$ cat src/rtl/cache_control_if.sv
// Bundle of CPU-side request, datapath status and control signals for the cache controller.
// The master modport is the CPU/datapath side; the slave modport is the controller.
interface cache_control_if;
  logic        mem_read;
  logic        mem_write;
  logic        hit0;
  logic        hit1;
  logic        lru;
  logic        dirty_lru;
  logic        pmem_resp;
  logic        mem_resp;
  logic        pmem_read;
  logic        pmem_write;
  logic        pmem_addr_sel;
  logic [1:0]  load_way;
  logic        data_in_sel;
  logic        set_dirty;
  logic        clear_dirty;
  logic        load_lru;
  logic        lru_in;
  logic [15:0] hit_count;
  logic [15:0] miss_count;

  modport master (
    output mem_read, mem_write, hit0, hit1, lru, dirty_lru, pmem_resp,
    input  mem_resp, pmem_read, pmem_write, pmem_addr_sel, load_way, data_in_sel,
           set_dirty, clear_dirty, load_lru, lru_in, hit_count, miss_count
  );

  modport slave (
    input  mem_read, mem_write, hit0, hit1, lru, dirty_lru, pmem_resp,
    output mem_resp, pmem_read, pmem_write, pmem_addr_sel, load_way, data_in_sel,
           set_dirty, clear_dirty, load_lru, lru_in, hit_count, miss_count
  );
endinterface

$ cat src/rtl/cache_control.sv
// Two-way set-associative cache controller: hit handling, dirty-victim writeback,
// line allocate from physical memory, and saturating hit/miss performance counters.
module cache_control (
  input  logic            clk,
  input  logic            reset,
  cache_control_if.slave  bus
);

  typedef enum logic [1:0] {IDLE = 2'd0, WRITEBACK = 2'd1, ALLOCATE = 2'd2} state_t;

  state_t      r_state;
  state_t      w_nextState;
  logic        r_missPend;
  logic [15:0] r_hitCount;
  logic [15:0] r_missCount;

  logic        w_req;
  logic        w_hit;
  logic        w_hitWay;
  logic        w_missStart;
  logic        w_memResp;
  logic        w_pmemRead;
  logic        w_pmemWrite;
  logic        w_pmemAddrSel;
  logic [1:0]  w_loadWay;
  logic        w_dataInSel;
  logic        w_setDirty;
  logic        w_clearDirty;
  logic        w_loadLru;
  logic        w_lruIn;

  // A simultaneous read and write is handled as a write; way 0 wins a double hit.
  assign w_req       = bus.mem_read | bus.mem_write;
  assign w_hit       = bus.hit0 | bus.hit1;
  assign w_hitWay    = ~bus.hit0;
  assign w_missStart = (r_state == IDLE) && w_req && !w_hit;

  always_ff @(posedge clk) begin
    if (reset) r_state <= IDLE;
    else       r_state <= w_nextState;
  end

  always_comb begin
    w_nextState = r_state;
    case (r_state)
      IDLE:      if (w_missStart) w_nextState = bus.dirty_lru ? WRITEBACK : ALLOCATE;
      WRITEBACK: if (bus.pmem_resp) w_nextState = ALLOCATE;
      ALLOCATE:  if (bus.pmem_resp) w_nextState = IDLE;
      default:   w_nextState = IDLE;
    endcase
  end

  // Outputs are forced quiet while reset is held so nothing is written mid-reset.
  always_comb begin
    w_memResp     = 1'b0;
    w_pmemRead    = 1'b0;
    w_pmemWrite   = 1'b0;
    w_pmemAddrSel = 1'b0;
    w_loadWay     = 2'b00;
    w_dataInSel   = 1'b0;
    w_setDirty    = 1'b0;
    w_clearDirty  = 1'b0;
    w_loadLru     = 1'b0;
    w_lruIn       = 1'b0;
    if (!reset) begin
      case (r_state)
        IDLE: begin
          if (w_req && w_hit) begin
            w_memResp = 1'b1;
            w_loadLru = 1'b1;
            w_lruIn   = ~w_hitWay;
            if (bus.mem_write) begin
              w_loadWay  = w_hitWay ? 2'b10 : 2'b01;
              w_setDirty = 1'b1;
            end
          end
        end
        WRITEBACK: begin
          w_pmemWrite   = 1'b1;
          w_pmemAddrSel = 1'b1;
        end
        ALLOCATE: begin
          w_pmemRead = 1'b1;
          if (bus.pmem_resp) begin
            w_loadWay    = bus.lru ? 2'b10 : 2'b01;
            w_dataInSel  = 1'b1;
            w_clearDirty = 1'b1;
          end
        end
        default: ;
      endcase
    end
  end

  // The response that ends a miss is not counted as a hit; miss_pend remembers that.
  always_ff @(posedge clk) begin
    if (reset) begin
      r_missPend  <= 1'b0;
      r_hitCount  <= 16'h0000;
      r_missCount <= 16'h0000;
    end else begin
      if (w_missStart) begin
        r_missPend <= 1'b1;
        if (r_missCount != 16'hFFFF) r_missCount <= r_missCount + 16'd1;
      end else if (w_memResp) begin
        r_missPend <= 1'b0;
      end
      if (w_memResp && !r_missPend && (r_hitCount != 16'hFFFF))
        r_hitCount <= r_hitCount + 16'd1;
    end
  end

  assign bus.mem_resp      = w_memResp;
  assign bus.pmem_read     = w_pmemRead;
  assign bus.pmem_write    = w_pmemWrite;
  assign bus.pmem_addr_sel = w_pmemAddrSel;
  assign bus.load_way      = w_loadWay;
  assign bus.data_in_sel   = w_dataInSel;
  assign bus.set_dirty     = w_setDirty;
  assign bus.clear_dirty   = w_clearDirty;
  assign bus.load_lru      = w_loadLru;
  assign bus.lru_in        = w_lruIn;
  assign bus.hit_count     = r_hitCount;
  assign bus.miss_count    = r_missCount;

endmodule

$ cat src/flat_wrapper.sv
// flat-port wrapper written by rule: the top's interface ports become plain ports
module cache_control_flat 
  (clk, reset, bus_mem_read, bus_mem_write, bus_hit0, bus_hit1, bus_lru, bus_dirty_lru, bus_pmem_resp, bus_mem_resp, bus_pmem_read, bus_pmem_write, bus_pmem_addr_sel, bus_load_way, bus_data_in_sel, bus_set_dirty, bus_clear_dirty, bus_load_lru, bus_lru_in, bus_hit_count, bus_miss_count);
  cache_control_if bus_i ();
  input  logic clk;
  input  logic reset;
  input wire logic [$bits(bus_i.mem_read)-1:0] bus_mem_read;
  input wire logic [$bits(bus_i.mem_write)-1:0] bus_mem_write;
  input wire logic [$bits(bus_i.hit0)-1:0] bus_hit0;
  input wire logic [$bits(bus_i.hit1)-1:0] bus_hit1;
  input wire logic [$bits(bus_i.lru)-1:0] bus_lru;
  input wire logic [$bits(bus_i.dirty_lru)-1:0] bus_dirty_lru;
  input wire logic [$bits(bus_i.pmem_resp)-1:0] bus_pmem_resp;
  output wire logic [$bits(bus_i.mem_resp)-1:0] bus_mem_resp;
  output wire logic [$bits(bus_i.pmem_read)-1:0] bus_pmem_read;
  output wire logic [$bits(bus_i.pmem_write)-1:0] bus_pmem_write;
  output wire logic [$bits(bus_i.pmem_addr_sel)-1:0] bus_pmem_addr_sel;
  output wire logic [$bits(bus_i.load_way)-1:0] bus_load_way;
  output wire logic [$bits(bus_i.data_in_sel)-1:0] bus_data_in_sel;
  output wire logic [$bits(bus_i.set_dirty)-1:0] bus_set_dirty;
  output wire logic [$bits(bus_i.clear_dirty)-1:0] bus_clear_dirty;
  output wire logic [$bits(bus_i.load_lru)-1:0] bus_load_lru;
  output wire logic [$bits(bus_i.lru_in)-1:0] bus_lru_in;
  output wire logic [$bits(bus_i.hit_count)-1:0] bus_hit_count;
  output wire logic [$bits(bus_i.miss_count)-1:0] bus_miss_count;
  assign bus_i.mem_read = bus_mem_read;
  assign bus_i.mem_write = bus_mem_write;
  assign bus_i.hit0 = bus_hit0;
  assign bus_i.hit1 = bus_hit1;
  assign bus_i.lru = bus_lru;
  assign bus_i.dirty_lru = bus_dirty_lru;
  assign bus_i.pmem_resp = bus_pmem_resp;
  assign bus_mem_resp = bus_i.mem_resp;
  assign bus_pmem_read = bus_i.pmem_read;
  assign bus_pmem_write = bus_i.pmem_write;
  assign bus_pmem_addr_sel = bus_i.pmem_addr_sel;
  assign bus_load_way = bus_i.load_way;
  assign bus_data_in_sel = bus_i.data_in_sel;
  assign bus_set_dirty = bus_i.set_dirty;
  assign bus_clear_dirty = bus_i.clear_dirty;
  assign bus_load_lru = bus_i.load_lru;
  assign bus_lru_in = bus_i.lru_in;
  assign bus_hit_count = bus_i.hit_count;
  assign bus_miss_count = bus_i.miss_count;
  cache_control u_core (.clk(clk), .reset(reset), .bus(bus_i));
endmodule
$ cat config.mk
export PLATFORM = asap7
export DESIGN_NAME = cache_control_flat
export DESIGN_NICKNAME = d
export VERILOG_FILES = /design/src/rtl/cache_control_if.sv /design/src/rtl/cache_control.sv /design/src/flat_wrapper.sv
export SDC_FILE = /design/constraint.sdc
export NUM_CORES = 1
export LEC_CHECK = 0
export ABC_AREA = 0
export BUFFER_PORTS_ARGS = -buffer_cell BUFx4_ASAP7_75t_R
export CORE_MARGIN = 1
export CORE_UTILIZATION = 45
export CORNER = TC
export CTS_CLUSTER_SIZE = 25
export DETAILED_ROUTE_END_ITERATION = 10
export PLACE_DENSITY = 0.78
export SLEW_MARGIN = 40
export SYNTH_ARGS = -nofsm -noshare
export SYNTH_HDL_FRONTEND = slang
export SYNTH_SLANG_ARGS = --single-unit
export TNS_END_PERCENT = 20
$ cat constraint.sdc
# times in ps, capacitances in fF
create_clock -name clk -period 400 [get_ports clk]
set_clock_uncertainty 15 [all_clocks]
set_input_delay 80 -clock clk [delete_from_list [all_inputs] [get_ports clk]]
set_output_delay 80 -clock clk [all_outputs]
set_load 1 [all_outputs]
==> run_results.csv, run 1 <==
group,metric,value,unit
outcome,outcome,"complete, no violations",
power_and_ir_drop,p_per_area,5500,nW/um^2
yosys,synth_area,26.7,sq um
route,wl_m3,234,um
place,place.port_buffers,51,
route,route.layer.m2.wl,186,um
worst_setup_path,arrival,279,ps
floorplan,ioPinCount,52,
clock_tree,clock_latency,53,ps
route,num_vias,2027,
worst_setup_path,critPathKind,"reg -> out",
yosys,yosysWarnings,1,
sta,slew_headroom,0.774,
clock_tree,clk_path_buf_depth,2,
yosys,synthFlopType,"DFFHQNx1",
global_routing,track_usage,0.0652,
yosys,async_flop_share,0,
power_and_ir_drop,ir_worst_vdd,1610,uV
floorplan,core_area,58.0,sq um
route,drt_iter0_drc,52,
cells_and_area,n_fill_cell,333,
route,drc,0,
clock_tree,htreeDepth,2,
place,dp_hpwl,381,um
sta,max_freq,2.67,GHz
global_routing,grt_pass1_vias,1928,
cells_and_area,area_growth,25.8,%
global_routing,grt_max_degree,28,
sta,setup_tns,0,ps
sta,tightest_slew,72.4,ps
floorplan,die_x,9.71,um
route,route.antenna.remaining_nets,0,
sta,hold_viol_final,0,
hold_path,min_path_type,"in -> reg",
cells_and_area,drive_above_1_share,0.375,
route,wire_per_inst,1.48,um
cells_and_area,layout_common_cells,"51 x BUFx4, 40 x INVx1, 35 x DFFHQNx1, 18 x AND3x1, 15 x OAI21x1",
route,via_per_inst,6.18,
clock_tree,cts_setup_buffers,0,
clock_tree,clk_pin_slew,31,ps
clock_tree,numCtsBuffers,5,
power_and_ir_drop,p_leak,0.0351,uW
worst_setup_path,worstSetupEndpointType,"output pin",
yosys,syn_nets,229,
route,wl_m4,43,um
job,cap_viol_max_count,0,
yosys,syn_avg_cell_area,0.121,sq um
clock_tree,cts.sinks,35,
clock_tree,cts_root_buffer,"BUFx2",
floorplan,initial_core_util,0.461,
floorplan,die_area,94.2,sq um
cells_and_area,utilization,0.580,
yosys,synthCells,220,
sta,rsz0062_at_grt,"no",
route,drt-total-wl,485,um
yosys,synth.distinct_cells,26,
sta,final.period_utilization,0.936,
cells_and_area,final_common_cell,"BUFx4",
sta,finalSetupViolations,0,
global_routing,grt_pass1_wl,816,um
yosys,synth_seq_cells,35,
yosys,yosysSeqAreaShare,0.382,
sta,period_needed,374,ps
route,dr.pass1.iters,3,
clock_tree,tritoncts,"built",
cells_and_area,finalNetCount,280,
floorplan,die_h,9.71,um
worst_setup_path,ff2ff_setup_slack,55,ps
global_routing,grt_overflow,0,
worst_setup_path,cp_max_fo,7,
sta,drv_slew,0,
floorplan,rows,28,
place,routabilityCongestion,0.535,
cells_and_area,insertedDiodeCount,0,
worst_setup_path,cp-start-kind,"flop",
clock_tree,cts_resized,0,
worst_setup_path,cp.required,305,ps
clock_tree,cts_hold_buf,0,
[critical path, cell delays in order, from the launching register on]
cell	delay [ps]
DFFHQNx1	78
OA211x2	60
AND3x1	28
AO32x1	34
BUFx4	26
[through the flow]
stage,hold WS (ps),power [uW],setup slack (ps),cell area [sq um],instances
2_1_floorplan,44.5,124,70.9,26.7,220
3_3_place_gp,47.0,131,51.0,33.0,320
3_5_place_dp,48.2,132,44.7,33.0,320
4_1_cts,30.2,186,25.8,33.6,328
5_1_grt,28.5,190,16.1,33.6,328
6_report,31.6,185,25.7,33.6,328
[path summary, 6_finish.rpt]
kind                                  start                         to  cells past startpoint
setup reg to reg    u_core.bus.hit_count[1]   u_core.bus.hit_count[12]                      5
hold / removal                        reset  u_core.bus.miss_count[15]                      2
hold reg to reg   u_core.bus.miss_count[15]  u_core.bus.miss_count[15]                      1
setup / recovery          u_core.r_state[0]            bus_load_way[1]                      4
[sequential cells by signal, indices dropped and copies added (netlist names)]
| name | flops |
|---|---|
| u_core.bus.hit_count | 16 |
| u_core.r_missPend | 1 |
| u_core.bus.miss_count | 16 |
| u_core.r_state | 2 |
[metal layers]
layer,share of wire,track usage
M2,0.38,0.137
M3,0.48,0.127
M4,0.089,0.0337
M5,0.041,0.0207
M6,0,0
M7,0,0
[final cells by class]
class	count	area, sq um	area share
multi-input combinational	135	13.9	0.413
sequential	35	10.2	0.304
timing repair buffer	54	5.47	0.163
inverter	40	1.75	0.0520
tap	56	1.63	0.0486
clock buffer	8	0.671	0.0199
[logic make-up (layout without fill, tap and decap cells)]
family,count (synthesis),count (layout),synth area share
AO/OA/AOI/OAI,36,36,0.153
buffers and inverters,50,102,0.0982
flip-flops,35,35,0.382
AND/OR/NAND/NOR,91,91,0.319
XOR/XNOR,8,8,0.0486
[synthesized netlist by cell type, drive strengths merged, types with 6 or more instances]
cell type  instances  share of area
OA211              9          0.039
NOR2              11          0.036
INV               40          0.065
OR2                7          0.023
NAND2              6          0.020
OAI21             15          0.065
BUF               10          0.033
OR4               13          0.051
XNOR2              8          0.049
DFFHQN            35           0.38
OR3               13          0.043
AND3              20          0.067
AND2              11          0.036
[power breakdown]
group	internal, uW	leakage (uW)	total, uW	switching [uW]
combinational	10.5	0.0268	20.9	10.4
sequential	105	0.00767	106	1.47
clock	24.2	0.000682	58.2	34.0
total	139	0.0351	185	45.8
(Power assumes the default switching activity.)
==> run 2: changes to the inputs <==
--- a/config.mk
+++ b/config.mk
@@ -10,8 +10,10 @@
 export CORE_MARGIN = 1
 export CORE_UTILIZATION = 45
 export CORNER = TC
+export CTS_BUF_LIST = BUFx4_ASAP7_75t_R BUFx8_ASAP7_75t_R
 export CTS_CLUSTER_SIZE = 25
 export DETAILED_ROUTE_END_ITERATION = 10
+export GPL_TIMING_DRIVEN = 1
 export PLACE_DENSITY = 0.78
 export SLEW_MARGIN = 40
 export SYNTH_ARGS = -nofsm -noshare
==> run 2 against run 1 <==
  * Flip-flop and latch count is the same
  * Register-to-register slack is essentially flat
  * Largest cell class unchanged
  * Global-route usage is essentially flat
  * Power grew 11%
  * Die area is the same
  * Clock power grew 33%
  * Highest routed layer unchanged
  * Non-clock buffer count is the same
  * Maximum frequency is essentially flat
  * First-iteration DRC count is the same
  * Count of clock-buffer cells in the layout is the same
==> run_results.csv, run 2 (synthesized netlist as in run 1, its figures left out) <==
group,metric,value,unit
sta,final.period_utilization,0.936,
clock_tree,cts.sinks,35,
sta,tightest_slew,75.8,ps
clock_tree,cts_hold_buf,0,
power_and_ir_drop,finalPower,205,uW
sta,setup_tns,0,ps
power_and_ir_drop,p_leak,0.0356,uW
floorplan,die_x,9.71,um
clock_tree,cts_root_buffer,"BUFx4",
worst_setup_path,cp_slowest_cell,"DFFHQNx1",
sta,rsz0062_at_grt,"no",
route,route.antenna.remaining_nets,0,
clock_tree,clock_latency,55,ps
floorplan,ioPinCount,52,
worst_setup_path,slowest_delay,75,ps
worst_setup_path,arrival,279,ps
clock_tree,clk_pin_slew,21,ps
route,drt_iter0_drc,52,
global_routing,grt_overflow,0,
cells_and_area,final_area,33.9,sq um
worst_setup_path,cp_top_family,"compound AO/OA/AOI/OAI gates",
floorplan,die_h,9.71,um
worst_setup_path,critPathKind,"reg -> out",
route,via_per_inst,6.17,
clock_tree,tritoncts,"built",
global_routing,grt_max_degree,28,
cells_and_area,layout_common_cells,"57 x BUFx4, 40 x INVx1, 35 x DFFHQNx1, 18 x AND3x1, 15 x OAI21x1",
cells_and_area,insertedDiodeCount,0,
sta,max_freq,2.67,GHz
place,place.port_buffers,51,
sta,period_needed,374,ps
worst_setup_path,worstSetupEndpointType,"output pin",
worst_setup_path,path_cells,"OA211x2 -> AND3x1 -> AO32x1 -> BUFx4",
floorplan,core_area,58.0,sq um
place,routabilityCongestion,0.535,
worst_setup_path,cp_max_fo,7,
clock_tree,htreeDepth,2,
sta,drv_slew,0,
clock_tree,numCtsBuffers,5,
clock_tree,cts_resized,0,
worst_setup_path,cp-start-kind,"flop",
route,dr.pass1.iters,4,
cells_and_area,n_fill_cell,337,
sta,finalSetupViolations,0,
power_and_ir_drop,ir_worst_vdd,1440,uV
route,drc,0,
sta,slew_headroom,0.763,
cells_and_area,final_common_cell,"BUFx4",
clock_tree,cts_setup_buffers,0,
floorplan,die_area,94.2,sq um
global_routing,grt_pass1_wl,822,um
cells_and_area,finalNetCount,280,
worst_setup_path,cp.required,305,ps
outcome,outcome,"complete, no violations",
sta,setup_ws,25.8,ps
clock_tree,clk_path_buf_depth,2,
cells_and_area,multi_input_area,13.9,sq um
worst_setup_path,crit_buf_inv,1,
cells_and_area,seqCellArea,10.2,sq um
place,pre_cts_ws,44.7,ps
route,num_vias,2024,
route,drt-total-wl,488,um
place,dp_hpwl,381,um
job,cap_viol_max_count,0,
cells_and_area,drive_above_1_share,0.375,
floorplan,initial_core_util,0.461,
floorplan,rows,28,
power_and_ir_drop,p_per_area,6030,nW/um^2
hold_path,min_path_type,"in -> reg",
place,post_dp_cell_area,33.0,sq um
global_routing,track_usage,0.0656,
cells_and_area,area_growth,26.9,%
global_routing,grt_pass1_vias,1931,
route,wire_per_inst,1.49,um
sta,hold_viol_final,0,
[run 2: cell type report]
cell class / count / area share
flip-flops and latches: 35 / 0.301
repair buffers: 54 / 0.161
clock buffers: 8 / 0.0284
inverters: 40 / 0.0516
well taps: 56 / 0.0482
multi-input cells: 135 / 0.410
[run 2: report_power, final]
group          total [uW]  switching [uW]  leakage (uW)  internal, uW
clock network        77.4            33.8       0.00119          43.6
registers             106            1.48       0.00767           105
logic                20.9            10.4        0.0268          10.5
total                 205            45.7        0.0356           159
[run 2: worst paths after layout]
check | startpoint | end | slack, ps | cells past startpoint
max reg2reg | u_core.bus.hit_count[1] | u_core.bus.hit_count[12] | 55 | 5
min reg2reg | u_core.bus.miss_count[15] | u_core.bus.miss_count[15] | 48 | 1
max | u_core.r_state[0] | bus_load_way[1] | 26 | 4
min | reset | u_core.bus.miss_count[15] | 32 | 2
[run 2: stage by stage]
step | util | instances | hold WS, ps
floorplan | - | 220 | 44.5
global placement | 0.568 | 320 | 47.0
detailed placement | 0.568 | 320 | 48.2
CTS | 0.585 | 328 | 31.4
global route | 0.585 | 328 | 30.9
finish | 0.585 | 328 | 32.1
[run 2: per-layer routing]
metal | part of all wire | global-route usage | routed length [um] | vias to the layer above
M1 | - | - | - | 842
M2 | 0.38 | 0.137 | 187 | 1033
M3 | 0.48 | 0.128 | 236 | 116
M4 | 0.086 | 0.0337 | 42 | 33
M5 | 0.043 | 0.0211 | 21 | 0
M6 | 0 | 0 | 0 | 0
M7 | 0 | 0 | 0 | -
